Note: the PDK is modified. The flow below ran on ASAP7 with modified .lib files, in which the cells' delays, pin capacitances and power were randomly rescaled. The results are therefore not those of the original ASAP7. The other PDK files (.lef, .gds, wire RC) are unchanged.

File: src/rtl/bus_loader_pkg.sv
// Shared types and defaults for the UART-driven memory loader.
package bus_loader_pkg;

   localparam int unsigned CLKS_PER_BIT_DEFAULT = 434;

   typedef enum logic [1:0] {
      StHdrHi,
      StHdrLo,
      StWord,
      StWrite
   } loader_state_e;

   typedef enum logic [1:0] {
      StIdle,
      StStart,
      StData,
      StStop
   } rx_state_e;

endpackage

File: src/rtl/bus_loader_uart_rx.sv
// 8N1 UART receiver: 2-flop synchronizer, mid-bit sampling, one-cycle valid/frameErr strobes.
module uart_rx
   import bus_loader_pkg::*;
#(
   parameter int unsigned CLKS_PER_BIT = CLKS_PER_BIT_DEFAULT
) (
   input  logic       clk,
   input  logic       rst,
   input  logic       rx,
   output logic [7:0] rx_byte,
   output logic       valid,
   output logic       frameErr
);

   localparam logic [15:0] HalfMax = 16'(CLKS_PER_BIT / 2 - 1);
   localparam logic [15:0] BitMax  = 16'(CLKS_PER_BIT - 1);

   logic [1:0]  sync_q;
   rx_state_e   state_q, state_d;
   logic [15:0] cnt_q, cnt_d;
   logic [2:0]  bit_q, bit_d;
   logic [7:0]  shift_q, shift_d;
   logic        rx_s;

   assign rx_s    = sync_q[1];
   assign rx_byte = shift_q;

   always_ff @(posedge clk) begin
      if (rst) begin
         sync_q  <= 2'b11;
         state_q <= StIdle;
         cnt_q   <= '0;
         bit_q   <= '0;
         shift_q <= '0;
      end else begin
         sync_q  <= {sync_q[0], rx};
         state_q <= state_d;
         cnt_q   <= cnt_d;
         bit_q   <= bit_d;
         shift_q <= shift_d;
      end
   end

   always_comb begin
      state_d  = state_q;
      cnt_d    = cnt_q;
      bit_d    = bit_q;
      shift_d  = shift_q;
      valid    = 1'b0;
      frameErr = 1'b0;
      case (state_q)
         StIdle: begin
            if (!rx_s) begin
               state_d = StStart;
               cnt_d   = '0;
            end
         end
         StStart: begin
            if (cnt_q == HalfMax) begin
               cnt_d   = '0;
               bit_d   = '0;
               // A line that is high again at mid-start-bit was only a glitch.
               state_d = rx_s ? StIdle : StData;
            end else begin
               cnt_d = cnt_q + 16'd1;
            end
         end
         StData: begin
            if (cnt_q == BitMax) begin
               cnt_d   = '0;
               shift_d = {rx_s, shift_q[7:1]};
               bit_d   = bit_q + 3'd1;
               if (bit_q == 3'd7) state_d = StStop;
            end else begin
               cnt_d = cnt_q + 16'd1;
            end
         end
         StStop: begin
            if (cnt_q == BitMax) begin
               cnt_d    = '0;
               state_d  = StIdle;
               valid    = rx_s;
               frameErr = !rx_s;
            end else begin
               cnt_d = cnt_q + 16'd1;
            end
         end
         default: state_d = StIdle;
      endcase
   end

endmodule

File: src/rtl/bus_loader.sv
// Loads a length-prefixed stream of big-endian 32-bit words from UART into memory from address 0.
module bus_loader
   import bus_loader_pkg::*;
#(
   parameter int unsigned CLKS_PER_BIT = CLKS_PER_BIT_DEFAULT
) (
   input  logic        clk,
   input  logic        rst,
   input  logic        rx,
   output logic [15:0] address,
   output logic [31:0] data,
   output logic        wren,
   input  logic        stall,
   output logic        holdCpu,
   output logic        done,
   output logic        error
);

   logic [7:0]    rx_byte;
   logic          rx_valid, rx_ferr;
   loader_state_e state_q, state_d;
   logic [15:0]   count_q, count_d, addr_q, addr_d;
   logic [31:0]   data_q, data_d;
   logic [1:0]    idx_q, idx_d;
   logic          wren_q, wren_d, hold_q, hold_d, done_q, done_d, error_q, error_d;

   uart_rx #(
      .CLKS_PER_BIT(CLKS_PER_BIT)
   ) u_uart_rx (
      .clk     (clk),
      .rst     (rst),
      .rx      (rx),
      .rx_byte (rx_byte),
      .valid   (rx_valid),
      .frameErr(rx_ferr)
   );

   assign address = addr_q;
   assign data    = data_q;
   assign wren    = wren_q;
   assign holdCpu = hold_q;
   assign done    = done_q;
   assign error   = error_q;

   always_ff @(posedge clk) begin
      if (rst) begin
         state_q <= StHdrHi;
         count_q <= '0;
         addr_q  <= '0;
         data_q  <= '0;
         idx_q   <= '0;
         wren_q  <= 1'b0;
         hold_q  <= 1'b0;
         done_q  <= 1'b0;
         error_q <= 1'b0;
      end else begin
         state_q <= state_d;
         count_q <= count_d;
         addr_q  <= addr_d;
         data_q  <= data_d;
         idx_q   <= idx_d;
         wren_q  <= wren_d;
         hold_q  <= hold_d;
         done_q  <= done_d;
         error_q <= error_d;
      end
   end

   always_comb begin
      state_d = state_q;
      count_d = count_q;
      addr_d  = addr_q;
      data_d  = data_q;
      idx_d   = idx_q;
      wren_d  = wren_q;
      hold_d  = hold_q;
      done_d  = 1'b0;
      error_d = error_q;
      // A framing error outranks everything, including a write completing this cycle.
      if (rx_ferr) begin
         error_d = 1'b1;
         wren_d  = 1'b0;
         hold_d  = 1'b0;
         state_d = StHdrHi;
      end else begin
         case (state_q)
            StHdrHi: begin
               if (rx_valid) begin
                  count_d[15:8] = rx_byte;
                  hold_d        = 1'b1;
                  error_d       = 1'b0;
                  state_d       = StHdrLo;
               end
            end
            StHdrLo: begin
               if (rx_valid) begin
                  count_d[7:0] = rx_byte;
                  addr_d       = '0;
                  idx_d        = '0;
                  if ({count_q[15:8], rx_byte} == 16'd0) begin
                     done_d  = 1'b1;
                     hold_d  = 1'b0;
                     state_d = StHdrHi;
                  end else begin
                     state_d = StWord;
                  end
               end
            end
            StWord: begin
               if (rx_valid) begin
                  data_d = {data_q[23:0], rx_byte};
                  idx_d  = idx_q + 2'd1;
                  if (idx_q == 2'd3) begin
                     wren_d  = 1'b1;
                     state_d = StWrite;
                  end
               end
            end
            StWrite: begin
               if (rx_valid) begin
                  // Overrun: a new byte arrived before the responder accepted the word.
                  error_d = 1'b1;
                  wren_d  = 1'b0;
                  hold_d  = 1'b0;
                  state_d = StHdrHi;
               end else if (!stall) begin
                  wren_d = 1'b0;
                  addr_d = addr_q + 16'd1;
                  idx_d  = '0;
                  if (addr_q + 16'd1 == count_q) begin
                     done_d  = 1'b1;
                     hold_d  = 1'b0;
                     state_d = StHdrHi;
                  end else begin
                     state_d = StWord;
                  end
               end
            end
            default: state_d = StHdrHi;
         endcase
      end
   end

endmodule

File: config.mk
export PLATFORM = asap7
export DESIGN_NAME = bus_loader
export DESIGN_NICKNAME = d
export VERILOG_FILES = /design/src/rtl/bus_loader_pkg.sv /design/src/rtl/bus_loader_uart_rx.sv /design/src/rtl/bus_loader.sv
export SDC_FILE = /design/constraint.sdc
export NUM_CORES = 1
export LEC_CHECK = 0
export BUFFER_PORTS_ARGS = -buffer_cell BUFx3_ASAP7_75t_R
export CAP_MARGIN = 5
export CORE_MARGIN = 1
export CORE_UTILIZATION = 25
export CORNER = TC
export DETAILED_ROUTE_END_ITERATION = 16
export PLACE_DENSITY = 0.44
export SLEW_MARGIN = 15
export SYNTH_ARGS = -nofsm -noshare
export SYNTH_HDL_FRONTEND = slang
export SYNTH_SLANG_ARGS = --single-unit
export TC_NLDM_LIB_FILES = /design/modified/asap7sc7p5t_AO_RVT_TT_nldm_211120.lib /design/modified/asap7sc7p5t_INVBUF_RVT_TT_nldm_220122.lib /design/modified/asap7sc7p5t_OA_RVT_TT_nldm_211120.lib /design/modified/asap7sc7p5t_SIMPLE_RVT_TT_nldm_211120.lib /design/modified/asap7sc7p5t_SEQ_RVT_TT_nldm_220123.lib
File: constraint.sdc
# times in ps, capacitances in fF
create_clock -name clk -period 850 [get_ports clk]
set_input_delay 42.5 -clock clk [delete_from_list [all_inputs] [get_ports clk]]
set_output_delay 42.5 -clock clk [all_outputs]
set_load 10 [all_outputs]
File: asap7_excerpts/config.mk
# Some lines of asap7/config.mk
# A value set with ?= is a default, which the design's own settings replace.
export DONT_USE_CELLS          = *x1p*_ASAP7* *xp*_ASAP7*
export DONT_USE_CELLS          += SDF* ICG*
export MIN_ROUTING_LAYER       ?= M2
export MIN_CLK_ROUTING_LAYER   ?= M4
export MAX_ROUTING_LAYER       ?= M7
File: asap7_excerpts/tech.lef
# Some lines of asap7/lef/asap7_tech_1x_201209.lef
LAYER M2
  TYPE ROUTING ;
  DIRECTION HORIZONTAL ;
  WIDTH 0.018 ;
  PITCH 0.045 0.036 ;
END M2
LAYER M3
  TYPE ROUTING ;
  DIRECTION VERTICAL ;
  PITCH 0.036 ;
  WIDTH 0.018 ;
END M3
LAYER M4
  TYPE ROUTING ;
  DIRECTION HORIZONTAL ;
  PITCH 0.048 ;
  WIDTH 0.024 ;
END M4
LAYER M5
  TYPE ROUTING ;
  DIRECTION VERTICAL ;
  PITCH 0.048 ;
  WIDTH 0.024 ;
END M5
LAYER M6
  TYPE ROUTING ;
  DIRECTION HORIZONTAL ;
  PITCH 0.064 ;
  WIDTH 0.032 ;
END M6
LAYER M7
  TYPE ROUTING ;
  DIRECTION VERTICAL ;
  PITCH 0.064 ;
  WIDTH 0.032 ;
  TYPE ROUTING ;
  DIRECTION VERTICAL ;
END M7
# Some lines of asap7/lef/asap7sc7p5t_28_R_1x_220121a.lef
SITE asap7sc7p5t
  CLASS CORE ;
  SIZE 0.054 BY 0.270 ;
END asap7sc7p5t
File: asap7_excerpts/setRC.tcl
# Some lines of asap7/setRC.tcl
# kohm/um and fF/um, for estimates until the routed wires are extracted.
set_layer_rc -layer M2 -resistance 4.62311E-02 -capacitance 1.84542E-01
set_layer_rc -layer M3 -resistance 3.63251E-02 -capacitance 1.53955E-01
set_layer_rc -layer M4 -resistance 2.03083E-02 -capacitance 1.89434E-01
set_layer_rc -layer M5 -resistance 1.93005E-02 -capacitance 1.71593E-01
set_layer_rc -layer M6 -resistance 1.18619E-02 -capacitance 1.76146E-01
set_layer_rc -layer M7 -resistance 1.25311E-02 -capacitance 1.47030E-01
set_wire_rc -signal -resistance 3.23151E-02 -capacitance 1.73323E-01
set_wire_rc -clock -resistance 5.13971E-02 -capacitance 1.44549E-01
File: asap7_excerpts/modified/cells.lib
/* Modified .lib (not the original ASAP7 values) */
/* Excerpt of the modified library that the flow read. It holds, for a selection of cell families,
   the type with the most instances after synthesis (run 1). Some cells of the worst setup path
   after layout (run 1) are included. Some of that path's arcs have their delay table, with only the
   index points near the path's slews and loads. Where several tables fit an arc's edges, the
   slowest sets its delay; tables that set no delay on this path are left out. The other tables are
   samples, cut to their first index points. All files have the units and conditions of the first.
   Other cells, attributes and tables are omitted. */
/* /design/modified/asap7sc7p5t_AO_RVT_TT_nldm_211120.lib (modified) */
library (asap7sc7p5t_AO_RVT_TT_nldm_211120) {
  delay_model : table_lookup;
  capacitive_load_unit (1,ff);
  leakage_power_unit : "1pW";
  time_unit : "1ps";
  voltage_unit : "1V";
  input_threshold_pct_fall : 50;
  input_threshold_pct_rise : 50;
  nom_voltage : 0.7;
  output_threshold_pct_fall : 50;
  output_threshold_pct_rise : 50;
  slew_lower_threshold_pct_fall : 10;
  slew_lower_threshold_pct_rise : 10;
  slew_upper_threshold_pct_fall : 90;
  slew_upper_threshold_pct_rise : 90;
  lu_table_template (delay_template_7x7_x1) {
    variable_1 : input_net_transition;
    variable_2 : total_output_net_capacitance;
  }
  cell (AO21x1_ASAP7_75t_R) {
    area : 0.08748;
    leakage_power () {
      value : 100.706;
    }
    pin (Y) {
      direction : output;
      function : "(A1 * A2) + (B)";
    }
    pin (A1) {
      direction : input;
      capacitance : 0.511543;
      rise_capacitance : 0.511543;
      fall_capacitance : 0.503681;
    }
    pin (A2) {
      direction : input;
      capacitance : 0.524418;
      rise_capacitance : 0.524418;
      fall_capacitance : 0.524041;
    }
    pin (B) {
      direction : input;
      capacitance : 0.525078;
      rise_capacitance : 0.519349;
      fall_capacitance : 0.525078;
    }
  }
  cell (AO221x1_ASAP7_75t_R) {
    area : 0.1458;
    pin (Y) {
      direction : output;
      function : "(A1 * A2) + (B1 * B2) + (C)";
      timing () {
        related_pin : "B1";
        timing_sense : positive_unate;
        timing_type : combinational;
        when : "(A1 * !A2 * B2 * !C)";
        cell_fall (delay_template_7x7_x1) {
          index_1 ("20, 40, 80, 160");
          index_2 ("0.72, 1.44");
          values ( \
            "61.2988, 68.418", \
            "72.8225, 80.0523", \
            "88.6334, 95.9787", \
            "110.641, 118.591" \
          );
        }
      }
    }
    pin (A1) {
      direction : input;
      capacitance : 0.434157;
      rise_capacitance : 0.427727;
      fall_capacitance : 0.434157;
    }
    pin (A2) {
      direction : input;
      capacitance : 0.402598;
      rise_capacitance : 0.400561;
      fall_capacitance : 0.402598;
    }
    pin (B1) {
      direction : input;
      capacitance : 0.476409;
      rise_capacitance : 0.476233;
      fall_capacitance : 0.476409;
    }
    pin (B2) {
      direction : input;
      capacitance : 0.446158;
      rise_capacitance : 0.446158;
      fall_capacitance : 0.441053;
    }
    pin (C) {
      direction : input;
      capacitance : 0.443125;
      rise_capacitance : 0.437232;
      fall_capacitance : 0.443125;
    }
  }
}
/* /design/modified/asap7sc7p5t_INVBUF_RVT_TT_nldm_220122.lib (modified) */
library (asap7sc7p5t_INVBUF_RVT_TT_nldm_211120) {
  lu_table_template (delay_template_7x7_x1) {
    variable_1 : input_net_transition;
    variable_2 : total_output_net_capacitance;
  }
  power_lut_template (power_template_7x7_x1) {
    variable_1 : input_transition_time;
    variable_2 : total_output_net_capacitance;
  }
  cell (BUFx2_ASAP7_75t_R) {
    area : 0.0729;
    leakage_power () {
      value : 136.426;
    }
    pin (Y) {
      direction : output;
      function : "A";
      timing () {
        related_pin : "A";
        timing_sense : positive_unate;
        timing_type : combinational;
        cell_rise (delay_template_7x7_x1) {
          index_1 ("5, 10, 20");
          index_2 ("1.44, 2.88");
          values ( \
            "24.3375, 29.1025", \
            "26.8922, 31.5571", \
            "31.5349, 36.2313" \
          );
        }
      }
      internal_power () {
        related_pin : "A";
        rise_power (power_template_7x7_x1) {
          index_1 ("5, 10");
          index_2 ("1.44, 2.88, 5.76");
          values ( \
            "0.295448, 0.309577, 0.322335", \
            "0.289252, 0.302207, 0.316656" \
          );
        }
      }
    }
    pin (A) {
      direction : input;
      capacitance : 0.491537;
      rise_capacitance : 0.491537;
      fall_capacitance : 0.491492;
    }
  }
  cell (INVx1_ASAP7_75t_R) {
    area : 0.04374;
    leakage_power () {
      value : 65.9949;
    }
    pin (Y) {
      direction : output;
      function : "!A";
      timing () {
        related_pin : "A";
        timing_sense : negative_unate;
        timing_type : combinational;
        cell_rise (delay_template_7x7_x1) {
          index_1 ("5, 10");
          index_2 ("0.72, 1.44");
          values ( \
            "12.2947, 17.5174", \
            "15.4849, 20.6763" \
          );
        }
      }
    }
    pin (A) {
      direction : input;
      capacitance : 0.830704;
      rise_capacitance : 0.830704;
      fall_capacitance : 0.830327;
    }
  }
}
/* /design/modified/asap7sc7p5t_OA_RVT_TT_nldm_211120.lib (modified) */
library (asap7sc7p5t_OA_RVT_TT_nldm_211120) {
  lu_table_template (delay_template_7x7_x1) {
    variable_1 : input_net_transition;
    variable_2 : total_output_net_capacitance;
  }
  power_lut_template (power_template_7x7_x1) {
    variable_1 : input_transition_time;
    variable_2 : total_output_net_capacitance;
  }
  cell (OA211x2_ASAP7_75t_R) {
    area : 0.11664;
    leakage_power () {
      value : 125.172;
    }
    pin (Y) {
      direction : output;
      function : "(A1 * B * C) + (A2 * B * C)";
      timing () {
        related_pin : "C";
        timing_sense : positive_unate;
        timing_type : combinational;
        when : "(A1 * A2 * B)";
        cell_fall (delay_template_7x7_x1) {
          index_1 ("20, 40");
          index_2 ("1.44, 2.88");
          values ( \
            "65.2612, 71.5761", \
            "77.1497, 83.4553" \
          );
        }
      }
      internal_power () {
        related_pin : "C";
        when : "(!A1 * A2 * B)";
        rise_power (power_template_7x7_x1) {
          index_1 ("5, 10, 20");
          index_2 ("1.44, 2.88");
          values ( \
            "0.257256, 0.265706", \
            "0.254561, 0.263202", \
            "0.252642, 0.26062" \
          );
        }
      }
    }
    pin (A1) {
      direction : input;
      capacitance : 0.444164;
      rise_capacitance : 0.439642;
      fall_capacitance : 0.444164;
    }
    pin (A2) {
      direction : input;
      capacitance : 0.470386;
      rise_capacitance : 0.470152;
      fall_capacitance : 0.470386;
    }
    pin (B) {
      direction : input;
      capacitance : 0.358369;
      rise_capacitance : 0.358369;
      fall_capacitance : 0.35267;
    }
    pin (C) {
      direction : input;
      capacitance : 0.368053;
      rise_capacitance : 0.368053;
      fall_capacitance : 0.360229;
    }
  }
}
/* /design/modified/asap7sc7p5t_SIMPLE_RVT_TT_nldm_211120.lib (modified) */
library (asap7sc7p5t_SIMPLE_RVT_TT_nldm_211120) {
  lu_table_template (delay_template_7x7_x1) {
    variable_1 : input_net_transition;
    variable_2 : total_output_net_capacitance;
  }
  cell (AND2x2_ASAP7_75t_R) {
    area : 0.08748;
    leakage_power () {
      value : 158.773;
    }
    pin (Y) {
      direction : output;
      function : "(A * B)";
      timing () {
        related_pin : "A";
        timing_sense : positive_unate;
        timing_type : combinational;
        cell_rise (delay_template_7x7_x1) {
          index_1 ("5, 10, 20");
          index_2 ("1.44, 2.88");
          values ( \
            "26.6854, 31.6061", \
            "28.3488, 33.2547", \
            "31.5191, 36.4166" \
          );
        }
      }
    }
    pin (A) {
      direction : input;
      capacitance : 0.63799;
      rise_capacitance : 0.63799;
      fall_capacitance : 0.620536;
    }
    pin (B) {
      direction : input;
      capacitance : 0.694745;
      rise_capacitance : 0.694353;
      fall_capacitance : 0.694745;
    }
  }
  cell (NAND2x1_ASAP7_75t_R) {
    area : 0.08748;
    leakage_power () {
      value : 98.5343;
    }
    pin (Y) {
      direction : output;
      function : "(!A) + (!B)";
      timing () {
        related_pin : "A";
        timing_sense : negative_unate;
        timing_type : combinational;
        cell_rise (delay_template_7x7_x1) {
          index_1 ("5, 10");
          index_2 ("0.72, 1.44");
          values ( \
            "11.8299, 15.2091", \
            "13.7854, 17.2756" \
          );
        }
      }
    }
    pin (A) {
      direction : input;
      capacitance : 1.32685;
      rise_capacitance : 1.32685;
      fall_capacitance : 1.27832;
    }
    pin (B) {
      direction : input;
      capacitance : 1.32704;
      rise_capacitance : 1.32505;
      fall_capacitance : 1.32704;
    }
  }
  cell (NOR2x1_ASAP7_75t_R) {
    area : 0.08748;
    leakage_power () {
      value : 100.117;
    }
    pin (Y) {
      direction : output;
      function : "(!A * !B)";
      timing () {
        related_pin : "A";
        timing_sense : negative_unate;
        timing_type : combinational;
        cell_rise (delay_template_7x7_x1) {
          index_1 ("5, 10");
          index_2 ("0.72, 1.44");
          values ( \
            "18.1375, 23.6204", \
            "21.0759, 26.6021" \
          );
        }
      }
    }
    pin (A) {
      direction : input;
      capacitance : 0.89121;
      rise_capacitance : 0.857731;
      fall_capacitance : 0.89121;
    }
    pin (B) {
      direction : input;
      capacitance : 0.90529;
      rise_capacitance : 0.90529;
      fall_capacitance : 0.903092;
    }
  }
  cell (OR3x1_ASAP7_75t_R) {
    area : 0.08748;
    leakage_power () {
      value : 75.0777;
    }
    pin (Y) {
      direction : output;
      function : "(A) + (B) + (C)";
    }
    pin (A) {
      direction : input;
      capacitance : 0.65066;
      rise_capacitance : 0.65066;
      fall_capacitance : 0.648353;
    }
    pin (B) {
      direction : input;
      capacitance : 0.608368;
      rise_capacitance : 0.595917;
      fall_capacitance : 0.608368;
    }
    pin (C) {
      direction : input;
      capacitance : 0.608683;
      rise_capacitance : 0.59507;
      fall_capacitance : 0.608683;
    }
  }
  cell (OR4x1_ASAP7_75t_R) {
    area : 0.10206;
    pin (Y) {
      direction : output;
      function : "(A) + (B) + (C) + (D)";
      timing () {
        related_pin : "C";
        timing_sense : positive_unate;
        timing_type : combinational;
        cell_fall (delay_template_7x7_x1) {
          index_1 ("40, 80");
          index_2 ("1.44, 2.88");
          values ( \
            "86.9034, 99.073", \
            "98.3449, 110.99" \
          );
        }
      }
    }
    pin (A) {
      direction : input;
      capacitance : 0.655793;
      rise_capacitance : 0.655793;
      fall_capacitance : 0.651748;
    }
    pin (B) {
      direction : input;
      capacitance : 0.60704;
      rise_capacitance : 0.595181;
      fall_capacitance : 0.60704;
    }
    pin (C) {
      direction : input;
      capacitance : 0.602555;
      rise_capacitance : 0.590732;
      fall_capacitance : 0.602555;
    }
    pin (D) {
      direction : input;
      capacitance : 0.623955;
      rise_capacitance : 0.610271;
      fall_capacitance : 0.623955;
    }
  }
  cell (OR5x1_ASAP7_75t_R) {
    area : 0.11664;
    pin (Y) {
      direction : output;
      function : "(A) + (B) + (C) + (D) + (E)";
      timing () {
        related_pin : "C";
        timing_sense : positive_unate;
        timing_type : combinational;
        cell_fall (delay_template_7x7_x1) {
          index_1 ("20, 40");
          index_2 ("1.44, 2.88");
          values ( \
            "93.7928, 107.257", \
            "100.979, 114.401" \
          );
        }
      }
    }
    pin (A) {
      direction : input;
      capacitance : 0.568327;
      rise_capacitance : 0.568327;
      fall_capacitance : 0.566827;
    }
    pin (B) {
      direction : input;
      capacitance : 0.516634;
      rise_capacitance : 0.503972;
      fall_capacitance : 0.516634;
    }
    pin (C) {
      direction : input;
      capacitance : 0.514807;
      rise_capacitance : 0.501781;
      fall_capacitance : 0.514807;
    }
    pin (D) {
      direction : input;
      capacitance : 0.5155;
      rise_capacitance : 0.502745;
      fall_capacitance : 0.5155;
    }
    pin (E) {
      direction : input;
      capacitance : 0.556538;
      rise_capacitance : 0.54286;
      fall_capacitance : 0.556538;
    }
  }
  cell (XNOR2x1_ASAP7_75t_R) {
    area : 0.17496;
    pin (Y) {
      direction : output;
      function : "(A * B) + (!A * !B)";
      timing () {
        related_pin : "A";
        timing_sense : positive_unate;
        timing_type : combinational;
        when : "B";
        cell_fall (delay_template_7x7_x1) {
          index_1 ("40, 80");
          index_2 ("0.72, 1.44");
          values ( \
            "45.61, 49.3196", \
            "57.5586, 61.6239" \
          );
        }
      }
    }
    pin (A) {
      direction : input;
      capacitance : 1.58034;
      rise_capacitance : 1.54581;
      fall_capacitance : 1.58034;
    }
    pin (B) {
      direction : input;
      capacitance : 1.577;
      rise_capacitance : 1.56566;
      fall_capacitance : 1.577;
    }
  }
  cell (XNOR2x2_ASAP7_75t_R) {
    area : 0.16038;
    leakage_power () {
      value : 243.633;
    }
    pin (Y) {
      direction : output;
      function : "(A * B) + (!A * !B)";
    }
    pin (A) {
      direction : input;
      capacitance : 1.01156;
      rise_capacitance : 1.00713;
      fall_capacitance : 1.01156;
    }
    pin (B) {
      direction : input;
      capacitance : 0.977962;
      rise_capacitance : 0.977962;
      fall_capacitance : 0.869201;
    }
  }
}
/* /design/modified/asap7sc7p5t_SEQ_RVT_TT_nldm_220123.lib (modified) */
library (asap7sc7p5t_SEQ_RVT_TT_nldm_220123) {
  lu_table_template (delay_template_7x7) {
    variable_1 : input_net_transition;
    variable_2 : total_output_net_capacitance;
  }
  power_lut_template (passive_power_template_7x1) {
    variable_1 : input_transition_time;
  }
  cell (DFFHQNx1_ASAP7_75t_R) {
    area : 0.2916;
    leakage_power () {
      value : 245.819;
    }
    pin (QN) {
      direction : output;
      function : "IQN";
      timing () {
        related_pin : "CLK";
        timing_sense : non_unate;
        timing_type : rising_edge;
        cell_fall (delay_template_7x7) {
          index_1 ("40, 80, 160");
          index_2 ("2.88, 5.76");
          values ( \
            "109.244, 128.762", \
            "121.397, 140.927", \
            "137.773, 157.305" \
          );
        }
      }
    }
    pin (CLK) {
      direction : input;
      capacitance : 0.536452;
      rise_capacitance : 0.536148;
      fall_capacitance : 0.536452;
      internal_power () {
        when : "(!D * !QN)";
        fall_power (passive_power_template_7x1) {
          index_1 ("5, 10");
          values ( \
            "0.757465, 0.752935" \
          );
        }
      }
    }
    pin (D) {
      direction : input;
      capacitance : 0.631469;
      rise_capacitance : 0.631469;
      fall_capacitance : 0.627948;
    }
    ff (IQN,IQNN) {
      clocked_on : "CLK";
      next_state : "!D";
    }
  }
}
(results with the modified .lib)
# ---- Word-level counts from Yosys, hierarchy flattened
# Cells that the tools add are included.
dict set report classes {
  n_eq_ne 27
  bitwise 1
  n_reduce_logical 24
  n_mux 57
  n_addsub 4
}
# cell count
set ops {}
lappend ops {{16-bit two-way mux} 6}
lappend ops {{16-bit case mux with 3 select lines} 1}
lappend ops {{2-bit two-way mux} 18}
lappend ops {{16-bit by 1-bit adder with 16-bit output (second input constant)} 2}
lappend ops {{16-bit case mux with 2 select lines} 1}
lappend ops {{1-bit two-way mux} 21}
lappend ops {{16-bit == test} 1}
lappend ops {{16-bit by 8-bit == test with 1-bit output (second input constant)} 1}
lappend ops {{16-bit by 9-bit == test with 1-bit output (second input constant)} 1}
lappend ops {{16-bit zero test} 1}
lappend ops {{2-bit inequality test (second input constant)} 8}
lappend ops {{2-bit case mux with 4 select lines} 2}
lappend ops {{3-bit AND reduction} 5}
lappend ops {{5-bit AND reduction} 3}
lappend ops {{3-bit inequality test (second input constant)} 4}
lappend ops {{6-bit AND reduction} 2}
lappend ops {{2-bit == test (second input constant)} 5}
lappend ops {{3-bit nonzero test} 3}
lappend ops {{2-bit by 1-bit inequality test with 1-bit output (second input constant)} 4}
lappend ops {{3-bit two-way mux} 2}
lappend ops {{1-bit case mux with 2 select lines} 3}
lappend ops {{2-bit case mux with 3 select lines} 1}
lappend ops {{3-bit case mux with 2 select lines} 1}
lappend ops {{2-bit nonzero test} 3}
lappend ops {{11 further kinds} 14}
dict set report totals {
  reg_bits 103
  wordCells 128
  in_bits 4
  out_inout_bits 52
}

# ---- Depth between registers and ports, before layout
# Gate-level depths: netlist (run 1).
dict set report logic_depth {
  ltp_word 6
  depth_mapped 11
  ltp_nobuf 8
}

# ---- Cells and area by module
# From an unflattened synthesis (run 1), not the netlist that was laid out.
dict set report unflattened {
  hier_cells 703
  hier_area_um2 85.235
}
# mod seq_area_each_um2 area_per_inst_um2 cells_per_inst instances
set modules_own_cells {}
lappend modules_own_cells {bus_loader 20.995 61.673 522 1}
lappend modules_own_cells {uart_rx 9.040 23.561 181 1}

# ---- Worst setup path before layout (run 1)
# Ideal clock, no wire load.
dict set report synth_timing {
  path_kind {register -> register}
  start {register addr_q[2], in the netlist address[2]}
  end {register state_q[1]}
  path_slack_ps 17.2
  required_ps 840.8
  stages_incl_launch_ff 11
  setup_time_ps 9.2
  t_arrival_ps 823.6
  cell_sequence {DFFHQNx1 > BUFx6f > OR4x2 > OR3x2 > OR4x1 > XNOR2x1 > OR5x1 > OR5x1 > AO221x1 > OA211x2 > BUFx3}
}
dict set report synth_between {
  elab_chain_len 6
}
# element line
set synth_lines {}
lappend synth_lines {{start, declared} bus_loader.sv:22} ;# logic [15:0] count_q, count_d, addr_q, addr_d;
lappend synth_lines {{start signal, assigned} bus_loader.sv:59} ;# addr_q <= addr_d;
lappend synth_lines {{16-bit by 1-bit adder with 16-bit output} bus_loader.sv:130} ;# if (addr_q + 16'd1 == count_q) begin
lappend synth_lines {{16-bit == test} bus_loader.sv:130}
lappend synth_lines {{2-bit two-way mux} bus_loader.sv:130}
lappend synth_lines {{2-bit two-way mux} bus_loader.sv:126} ;# end else if (!stall) begin
lappend synth_lines {{2-bit two-way mux} bus_loader.sv:120} ;# if (rx_valid) begin
lappend synth_lines {{2-bit case mux with 4 select lines} bus_loader.sv:86} ;# case (state_q)
lappend synth_lines {{end signal, assigned} bus_loader.sv:47} ;# state_q <= StHdrHi;
lappend synth_lines {{end signal, assigned} bus_loader.sv:57} ;# state_q <= state_d;
lappend synth_lines {{end, declared} bus_loader.sv:21} ;# loader_state_e state_q, state_d;
# Every way passes these cells. The select of a mux whose other input is x is not followed.
# A chain may end at the register's enable or synchronous reset.

# ---- Final worst setup path (run 1)
dict set report layout_timing {
  start {register addr_q[10], in the netlist address[10]}
  end {register state_q[1]}
}
# The elaborated chain is that of the path after synthesis.

# ---- Cells and area after synthesis (run 1), for the excerpt's cell types
# lib_cell count total_area_um2
set synth_cells_by_type {}
lappend synth_cells_by_type {DFFHQNx1 103 30.035}
lappend synth_cells_by_type {BUFx2 98 7.144}
lappend synth_cells_by_type {INVx1 85 3.718}
lappend synth_cells_by_type {OA211x2 61 7.115}
lappend synth_cells_by_type {OR3x1 58 5.074}
lappend synth_cells_by_type {NAND2x1 46 4.024}
lappend synth_cells_by_type {NOR2x1 25 2.187}
lappend synth_cells_by_type {AO21x1 24 2.100}
lappend synth_cells_by_type {AND2x2 21 1.837}
lappend synth_cells_by_type {XNOR2x2 16 2.566}
lappend synth_cells_by_type {OR4x1 14 1.429}
lappend synth_cells_by_type {OR5x1 5 0.583}
lappend synth_cells_by_type {AO221x1 3 0.437}
lappend synth_cells_by_type {XNOR2x1 2 0.350}
lappend synth_cells_by_type {{types not in the excerpt (18)} 110 12.422}
lappend synth_cells_by_type {total 671 81.021}

# ---- Worst setup path after layout (run 1), arc by arc
# Extracted parasitics: loads include the wires, and delays are computed at the effective capacitance, not at the whole load.
dict set report layout_launch {
  path_kind {register -> register}
  launch_clk_at_ps 100.6
}
# lib_cell pins edge_in_out input_wire_delay_ps in_slew_ps fanout load_cap_fF arc_delay_ps t_out_ps
set layout_path_arcs {}
lappend layout_path_arcs {DFFHQNx1 CLK->QN rise->fall 0.0 44.9 5 4.22 119.6 220.2}
lappend layout_path_arcs {OR4x1 C->Y fall->fall 0.2 71.1 2 1.76 98.5 318.9}
lappend layout_path_arcs {OR3x2 A->Y fall->fall 0.2 41.8 6 5.92 99.5 418.6}
lappend layout_path_arcs {OR4x1 D->Y fall->fall 1.1 57.1 3 3.88 110.4 530.1}
lappend layout_path_arcs {XNOR2x1 A->Y fall->fall 0.2 70.3 1 0.85 55.4 585.7}
lappend layout_path_arcs {OR5x1 B->Y fall->fall 0.1 29.6 1 0.71 84.2 669.9}
lappend layout_path_arcs {OR5x1 C->Y fall->fall 0.1 29.7 3 2.53 107.2 777.2}
lappend layout_path_arcs {AO221x1 B1->Y fall->fall 0.4 55.2 1 0.48 76.4 854.1}
lappend layout_path_arcs {OA211x2 C->Y fall->fall 0.0 26.6 1 0.80 66.4 920.5}
dict set report layout_capture {
  t_arrival_ps 920.6
  required_ps 955.6
  path_slack_ps 35.0
}

(results with the modified .lib)
==> flow_summary.json, run 1 <==
{
  "status": "finished, final reports clean",
  "dieWidth_um": 20.0,
  "start_util_pct": 25.4,
  "hold_class": "input pin to flop",
  "layout_setup_ws_ps": 35.0,
  "hpwl_mm": 1.21,
  "design.core.area_sq_um": 319,
  "pre_cts_slack_ps": 42.3,
  "rows": 66,
  "syn_to_final_growth_pct": 6.87,
  "design_power_total_w": 0.000302,
  "htree_levels": 3,
  "ys.flop_type": "DFFHQNx1",
  "place_area_sq_um": 84.1,
  "grt_pass1_vias": 4963,
  "synth-seq-cells": 103,
  "dieArea_sq_um": 400,
  "path_clk_slew_ps": 48,
  "cp_max_fo": 6,
  "ys_seq_area_share_pct": 37.1,
  "max_slew.worst_pin.slew_ps": 218,
  "cp_cell_sequence": "OR4x1 > OR3x2 > OR4x1 > XNOR2x1 > OR5x1 > OR5x1 > AO221x1 > OA211x2",
  "place.gp.congestion": 0.552,
  "p_leak_nw": 90.8,
  "multi_input_area_sq_um": 39.7,
  "cp.required_ps": 956,
  "finalSetupTns_ps": 0,
  "syn_avg_cell_area_sq_um": 0.121,
  "grt_max_degree": 44,
  "root_buffer": "BUFx4",
  "min_period_ps": 815,
  "relSlewSlack_pct": 31.9,
  "p_per_area_nw_per_um2": 3490,
  "grt_setup_unrepaired": "false",
  "postCtsSetupRepairBufs": 0,
  "place_inst": 778,
  "drt-initial-drc-count": 139,
  "grt_pass1_wl_mm": 2.59,
  "clk_latency_ps": 104,
  "synth.yosys.warnings": 1,
  "wl_per_cell_um": 2.10,
  "grt_overflow": 0,
  "final_net_count": 665,
  "slew_violations": 0,
  "worst_ep_arrival_time_ps": 921,
  "synth_cell_type_count": 32,
  "die_h_um": 20.0,
  "routed_wl_mm": 1.68,
  "path_class": "flop to flop",
  "finalHoldViolations": 0,
  "finalCritPeriodShare_pct": 95.9,
  "cts.sinks": 103,
  "syn_inst": 671,
  "cts_inserted_buffers": 9,
  "vias": 5431,
  "vias_per_cell": 6.81,
  "async_flop_share_pct": 0,
  "fillers": 1423,
  "drc_errors": 0,
  "syn_nets": 675,
  "drive_gt1_share_pct": 36.5,
  "critPathMaxStageDelay_ps": 120,
  "skew_ps": 9.10,
  "boundaryPins": 56,
  "max_cap_viol_count": 0,
  "grt_use_total_pct": 5.00,
  "startpoint_type": "flop",
  "antenna_cells": 0,
  "antenna_left": 0,
  "cp_top_family": "simple AND/OR/NAND/NOR gates",
  "end_kind": "flop",
  "register_area_sq_um": 30.0,
  "cts_max_path_buffers": 2,
  "dr.pass1.iters": 3,
  "critPathBufInv": 0,
  "max_freq_mhz": 1230,
  "instances_no_fill": 798,
  "design_area_sq_um": 86.6,
  "finalSetupViolCount": 0,
  "synth_area_sq_um": 81.0,
  "cts_tree": "built",
  "crit_slowest_cell": "DFFHQNx1",
  "ir_drop_v": 0.000808,
  "port_buffers": 55
}
[placed cells by master (no fill, tap or decap), types with 4 or more instances in the layout]
cell type    n
DFFHQNx1   103
OR2x2       13
NOR2x1      25
OA21x2      20
AND3x1      18
OA211x2     61
OR4x1       14
INVx1       84
OR5x1        5
AND2x2      21
OAI21x1      6
BUFx3       75
NAND2x1     46
BUFx6f       4
XNOR2x2     16
XOR2x2      12
AOI21x1     10
AND4x1      12
NAND3x1      4
OR3x1       58
BUFx4        9
AO21x1      24
[registers in the layout, summed over array words and instances (netlist names)]
register           flops
address               16
count_q               16
data                  32
done                   1
error                  1
holdCpu                1
idx_q                  2
state_q                2
u_uart_rx.bit_q        3
u_uart_rx.cnt_q       16
u_uart_rx.rx_byte      8
u_uart_rx.state_q      2
u_uart_rx.sync_q       2
wren                   1
[cell usage after synthesis (all sizes together), types with 10 or more instances]
| cell | n | area [sq um] |
|---|---|---|
| XOR2 | 12 | 1.92 |
| AND2 | 21 | 1.84 |
| OA21 | 20 | 2.04 |
| AOI21 | 10 | 1.17 |
| AND4 | 12 | 1.22 |
| OA211 | 61 | 7.12 |
| OR3 | 59 | 5.18 |
| OR2 | 13 | 1.14 |
| AO21 | 24 | 2.10 |
| DFFHQN | 103 | 30.0 |
| NOR2 | 25 | 2.19 |
| BUF | 101 | 7.52 |
| INV | 85 | 3.72 |
| AND3 | 18 | 1.57 |
| NAND2 | 46 | 4.02 |
| OR4 | 15 | 1.55 |
| XNOR2 | 18 | 2.92 |
[logic make-up after synthesis]
logic type             after synthesis  share of synthesized area [%]
XOR/XNOR                            30                           5.97
buffers and inverters              186                           13.9
AND/OR/NAND/NOR                    223                           25.4
AO/OA/AOI/OAI                      129                           17.7
flip-flops                         103                           37.1
[metrics by stage]
step           util (%)  hold WS (ps)
6_report           27.1          3.48
5_1_grt            27.1          4.65
4_1_cts            27.0          4.06
3_5_place_dp       26.3          86.9
3_3_place_gp       26.3          86.4
2_1_floorplan         -          66.3
[where the power goes]
part	leakage [nW]	total (W)	internal [W]	switching, W
Combinational	64.5	0.00000710	0.00000326	0.00000377
Sequential	24.1	0.000189	0.000188	0.000000785
Clock	2.25	0.000106	0.0000472	0.0000588
[final cells by class]
cell class	count	share of cell area (%)
clock inverters	5	1.04
inverters	85	4.31
repair buffers	80	8.22
clock buffers	11	1.40
well taps	132	4.45
flip-flops and latches	103	34.7
multi-input cells	382	45.9
[worst reg2reg max path, stage delays in order, from the launching register on]
cell	delay, ps
DFFHQNx1	120
OR4x1	99
OR3x2	100
OR4x1	111
XNOR2x1	56
OR5x1	84
OR5x1	107
AO221x1	77
OA211x2	66
[routing by layer]
layer,GRT usage (%),wire [um],up-vias
M2,11.7,727,3029
M6,0,0,0
M1,-,-,2170
M5,1.78,58,0
M4,1.31,88,49
M3,9.65,802,183
M7,0,0,-
[repair_timing]
item	CTS	global route
setup endpoints to repair	0	0
resized for setup	0	0
hold buffers	2	0
endpoints found under the hold margin	1	0
[path summary, 6_finish.rpt]
kind | from | to | slack, ps | cells past startpoint
worst min-delay path | rst | idx_q[1] | 3 | 2
worst max-delay path | address[10] | state_q[1] | 35 | 8
worst max register to register | address[10] | state_q[1] | 35 | 8
worst min register to register | u_uart_rx.sync_q[0] | u_uart_rx.sync_q[1] | 79 | 1
Note: power is estimated with default switching activity, not from simulation.
==> run 2: changes to the inputs <==
- RECOVER_POWER: unset -> 25
(results with the modified .lib)
==> run 2 against run 1 <==
Against the previous run: total power is essentially flat; fmax is essentially flat; non-clock buffer count is the same; cell area shrank 0.64%; critical path depth is the same; register-to-register slack is essentially flat; first-iteration DRC count grew 13%; cell count is the same.
==> flow_summary.json, run 2 (synthesis gave the netlist of run 1 again) <==
{
  "grt_setup_unrepaired": "false",
  "rows": 66,
  "cp.required_ps": 956,
  "final_util_pct": 26.9,
  "final_cell_mix": "DFFHQNx1 (103), INVx1 (85), OA211x2 (61)",
  "multi_input_area_sq_um": 39.7,
  "dr.pass1.iters": 3,
  "slew_violations": 0,
  "p_per_area_nw_per_um2": 3510,
  "finalSetupTns_ps": 0,
  "hpwl_mm": 1.21,
  "wl_m4_um": 85,
  "cp_cell_sequence": "OR4x1 > OR3x2 > OR4x1 > XNOR2x1 > OR5x1 > OR5x1 > AO221x1 > OA211x2",
  "antenna_cells": 0,
  "wl_per_cell_um": 2.11,
  "p_leak_nw": 88.3,
  "drt-initial-drc-count": 157,
  "max_slew.worst_pin.slew_ps": 274,
  "min_period_ps": 815,
  "design_power_total_w": 0.000302,
  "cts_max_path_buffers": 2,
  "grt_max_degree": 44,
  "critPathMaxStageDelay_ps": 119,
  "grt_pass1_wl_mm": 2.59,
  "port_buffers": 55,
  "finalSetupViolCount": 0,
  "place.gp.congestion": 0.552,
  "postCtsSetupRepairBufs": 0,
  "holdWs_ps": 14.8,
  "grt_overflow": 0,
  "start_util_pct": 25.4,
  "max_cap_viol_count": 0,
  "worst_ep_arrival_time_ps": 920,
  "finalCritPeriodShare_pct": 95.8,
  "relSlewSlack_pct": 14.4,
  "design.core.area_sq_um": 319,
  "antenna_left": 0,
  "largest_reg_flops": 32,
  "finalHoldViolations": 0,
  "final_common_cell": "DFFHQNx1",
  "cts.sinks": 103,
  "cts_resized": 0,
  "skew_ps": 9.63,
  "cts_inserted_buffers": 9,
  "grt_use_total_pct": 5.00,
  "max_freq_mhz": 1230,
  "cp_max_fo": 6,
  "boundaryPins": 56,
  "routed_wl_mm": 1.68,
  "htree_levels": 3,
  "vias": 5438,
  "syn_to_final_growth_pct": 6.19,
  "register_area_sq_um": 30.0,
  "die_h_um": 20.0,
  "root_buffer": "BUFx4",
  "end_kind": "flop",
  "instances_no_fill": 798,
  "drc_errors": 0,
  "drive_gt1_share_pct": 36.3,
  "ir_drop_v": 0.000806,
  "drt-m2-wl_um": 732,
  "wl_m3_um": 804,
  "grt_pass1_vias": 4963,
  "startpoint_type": "flop",
  "place_inst": 778,
  "cts_tree": "built",
  "dieArea_sq_um": 400,
  "fillers": 1437,
  "dieWidth_um": 20.0,
  "crit_slowest_cell": "DFFHQNx1",
  "final_net_count": 665,
  "path_class": "flop to flop",
  "status": "finished, final reports clean",
  "clk_latency_ps": 104,
  "path_clk_slew_ps": 49,
  "hold_class": "input pin to flop",
  "vias_per_cell": 6.81,
  "cts_hold_buffers": 2
}
-- run 2: cell types whose count changed in the layout (fill, tap and decap cells not counted) --
cell / delta
BUFx2: +37
INVx1: +1
BUFx3: -37
INVx2: -1
-- run 2: cell type report --
type,count,area share (%)
sequential,103,34.9
inverter,85,4.32
clock inverter,5,1.05
clock buffer,11,1.41
tap,132,4.47
timing repair buffer,80,7.64
multi-input combinational,382,46.2
-- run 2: critical path: cells and delay by family (launching register included) --
kind                      cells  cell delay [ps]
xor gates and xnor gates      1               55
and+or+nand+nor               5              500
AOI/OAI and AO/OA             2              143
DFF                           1              119
-- run 2: final timing paths --
kind / from / to / slack (ps) / cells after the start
worst max-delay path: address[10] / state_q[1] / 35 / 8
worst min-delay path: stall / wren / 15 / 3
worst max register to register: address[10] / state_q[1] / 35 / 8
worst min register to register: u_uart_rx.sync_q[0] / u_uart_rx.sync_q[1] / 79 / 1
-- run 2: power breakdown --
| part | switching [W] | internal, W |
|---|---|---|
| sequential | 0.000000789 | 0.000188 |
| combinational | 0.00000375 | 0.00000324 |
| clock | 0.0000589 | 0.0000472 |
-- run 2: stage by stage --
stage                     instance area (sq um)  setup slack (ps)
after global placement                     83.9              51.1
after CTS                                  86.4              38.9
final                                      86.0              35.5
after detailed placement                   84.1              42.3
after global routing                       86.0              26.5
after floorplan                            81.0              17.2
-- run 2: per-layer routing --
metal	vias to the layer above	part of all wire (%)	GRT usage, %
M6	0	0	0
M4	51	5.1	1.31
M3	182	48	9.65
M2	3035	44	11.7
M1	2170	-	-
M5	0	3.4	1.78
M7	-	0	0
==> run 3: changes to the inputs <==
- REMOVE_ABC_BUFFERS: unset -> 1
- SETUP_SLACK_MARGIN: unset -> 5.0
(results with the modified .lib)
==> run 3 against run 2 <==
Against the previous run: first-iteration DRC count down 32%; via count down 2.4%; clock power up 23%; critical endpoint unchanged; count of clock-buffer cells in the layout up 3; fmax up 0.52%; die area unchanged; critical path type unchanged; global-route usage about the same.
==> flow_summary.json, run 3 (synthesis gave the netlist of run 1 again) <==
{
  "status": "finished, final reports clean",
  "drt-m2-wl_um": 696,
  "cp_max_fo": 6,
  "cts_tree": "built",
  "path_class": "flop to flop",
  "finalHoldViolations": 0,
  "final_common_cell": "DFFHQNx1",
  "finalCritPeriodShare_pct": 95.3,
  "multi_input_area_sq_um": 39.7,
  "clk_latency_ps": 103,
  "pre_cts_slack_ps": 43.6,
  "worst_ep_arrival_time_ps": 915,
  "grt_pass1_vias": 5037,
  "grt_pass1_wl_mm": 2.58,
  "finalSetupViolCount": 0,
  "fillers": 1471,
  "design.core.area_sq_um": 319,
  "wl_per_cell_um": 2.03,
  "max_freq_mhz": 1230,
  "relSlewSlack_pct": 15.1,
  "max_cap_viol_count": 0,
  "register_area_sq_um": 30.0,
  "cts.sinks": 103,
  "postCtsSetupRepairBufs": 0,
  "root_buffer": "BUFx4",
  "max_slew.worst_pin.slew_ps": 272,
  "htree_levels": 3,
  "r2r-start": "address[10]",
  "finalSetupTns_ps": 0,
  "antenna_left": 0,
  "cts_resized": 0,
  "hold_class": "input pin to flop",
  "hpwl_mm": 1.14,
  "drc_errors": 0,
  "path_clk_slew_ps": 46,
  "start_util_pct": 25.4,
  "largest_reg_flops": 32,
  "p_per_area_nw_per_um2": 3790,
  "rows": 66,
  "boundaryPins": 56,
  "grt_max_degree": 64,
  "syn_to_final_growth_pct": 6.37,
  "grt_use_total_pct": 4.97,
  "cts_inserted_buffers": 9,
  "r2r_setup_slack_ps": 40,
  "hp-start": "stall",
  "grt_overflow": 0,
  "design_area_sq_um": 86.2,
  "skew_ps": 8.54,
  "dieWidth_um": 20.0,
  "p_leak_nw": 89.1,
  "ir_drop_v": 0.000925,
  "top_layer": "M5",
  "port_buffers": 55,
  "vias_per_cell": 6.63,
  "place_area_sq_um": 83.9,
  "drt-initial-drc-count": 106,
  "dr.pass1.iters": 4,
  "place.gp.congestion": 0.563,
  "cts_max_path_buffers": 2,
  "routed_wl_mm": 1.63,
  "cp.required_ps": 955,
  "min_period_ps": 810,
  "holdWs_ps": 20.8,
  "die_h_um": 20.0,
  "end_kind": "flop",
  "drive_gt1_share_pct": 36.7,
  "antenna_cells": 0,
  "design_power_total_w": 0.000326,
  "final_cell_mix": "DFFHQNx1 (103), INVx1 (84), OA211x2 (61)",
  "grt_setup_unrepaired": "false",
  "startpoint_type": "flop",
  "layout_setup_ws_ps": 39.7,
  "crit_path_start": "address[10]",
  "vias": 5306,
  "final_net_count": 667,
  "slew_violations": 0,
  "wl_m4_um": 69,
  "dieArea_sq_um": 400,
  "wl_m3_um": 810
}
-- run 3: cell count changes in the layout (fill, tap and decap cells not counted), moves of 2 or more --
cell          delta
BUFx2            +2
INVx4            -3
BUFx16f          +2
CKINVDCx5p33     -2
-- run 3: final cells by class --
cell class,instances,area share [%]
clock buffer,14,2.27
tap,132,4.47
multi-input combinational,382,46.1
inverter,85,4.33
clock inverter,2,0.203
timing repair buffer,82,7.77
sequential,103,34.9
-- run 3: repair_timing --
action,CTS,global route
endpoints found under the hold margin,6,0
hold buffers,3,0
setup endpoints to repair,0,0
-- run 3: worst max-delay path, stage by stage, from the launching register on --
cell and delay, ps:
DFFHQNx1 120, OR4x1 98, OR3x2 98, OR4x1 110
XNOR2x1 56, OR5x1 83, OR5x1 106, AO221x1 76
OA211x2 65
-- run 3: final timing paths --
check	to	cells after the start
worst max-delay path	state_q[1]	8
worst min-delay path	wren	3
worst max register to register	state_q[1]	8
worst min register to register	u_uart_rx.sync_q[1]	1
-- run 3: per-layer routing --
layer	vias to the layer above	global-route usage [%]
M5	0	1.68
M7	-	0
M4	50	1.26
M3	183	10.2
M6	0	0
M1	2175	-
M2	2898	11.0
-- run 3: stage by stage --
stage / util [%] / cells
6_report: 27.0 / 800
5_1_grt: 27.0 / 800
4_1_cts: 27.0 / 796
2_1_floorplan: - / 570
3_3_place_gp: 26.3 / 777
3_5_place_dp: 26.3 / 777
-- run 3: where the power goes --
group	switching [W]	leakage, nW	internal [W]
clock	0.0000553	2.89	0.0000750
combinational	0.00000385	62.1	0.00000339
sequential	0.000000704	24.1	0.000188
total	0.0000598	89.1	0.000266
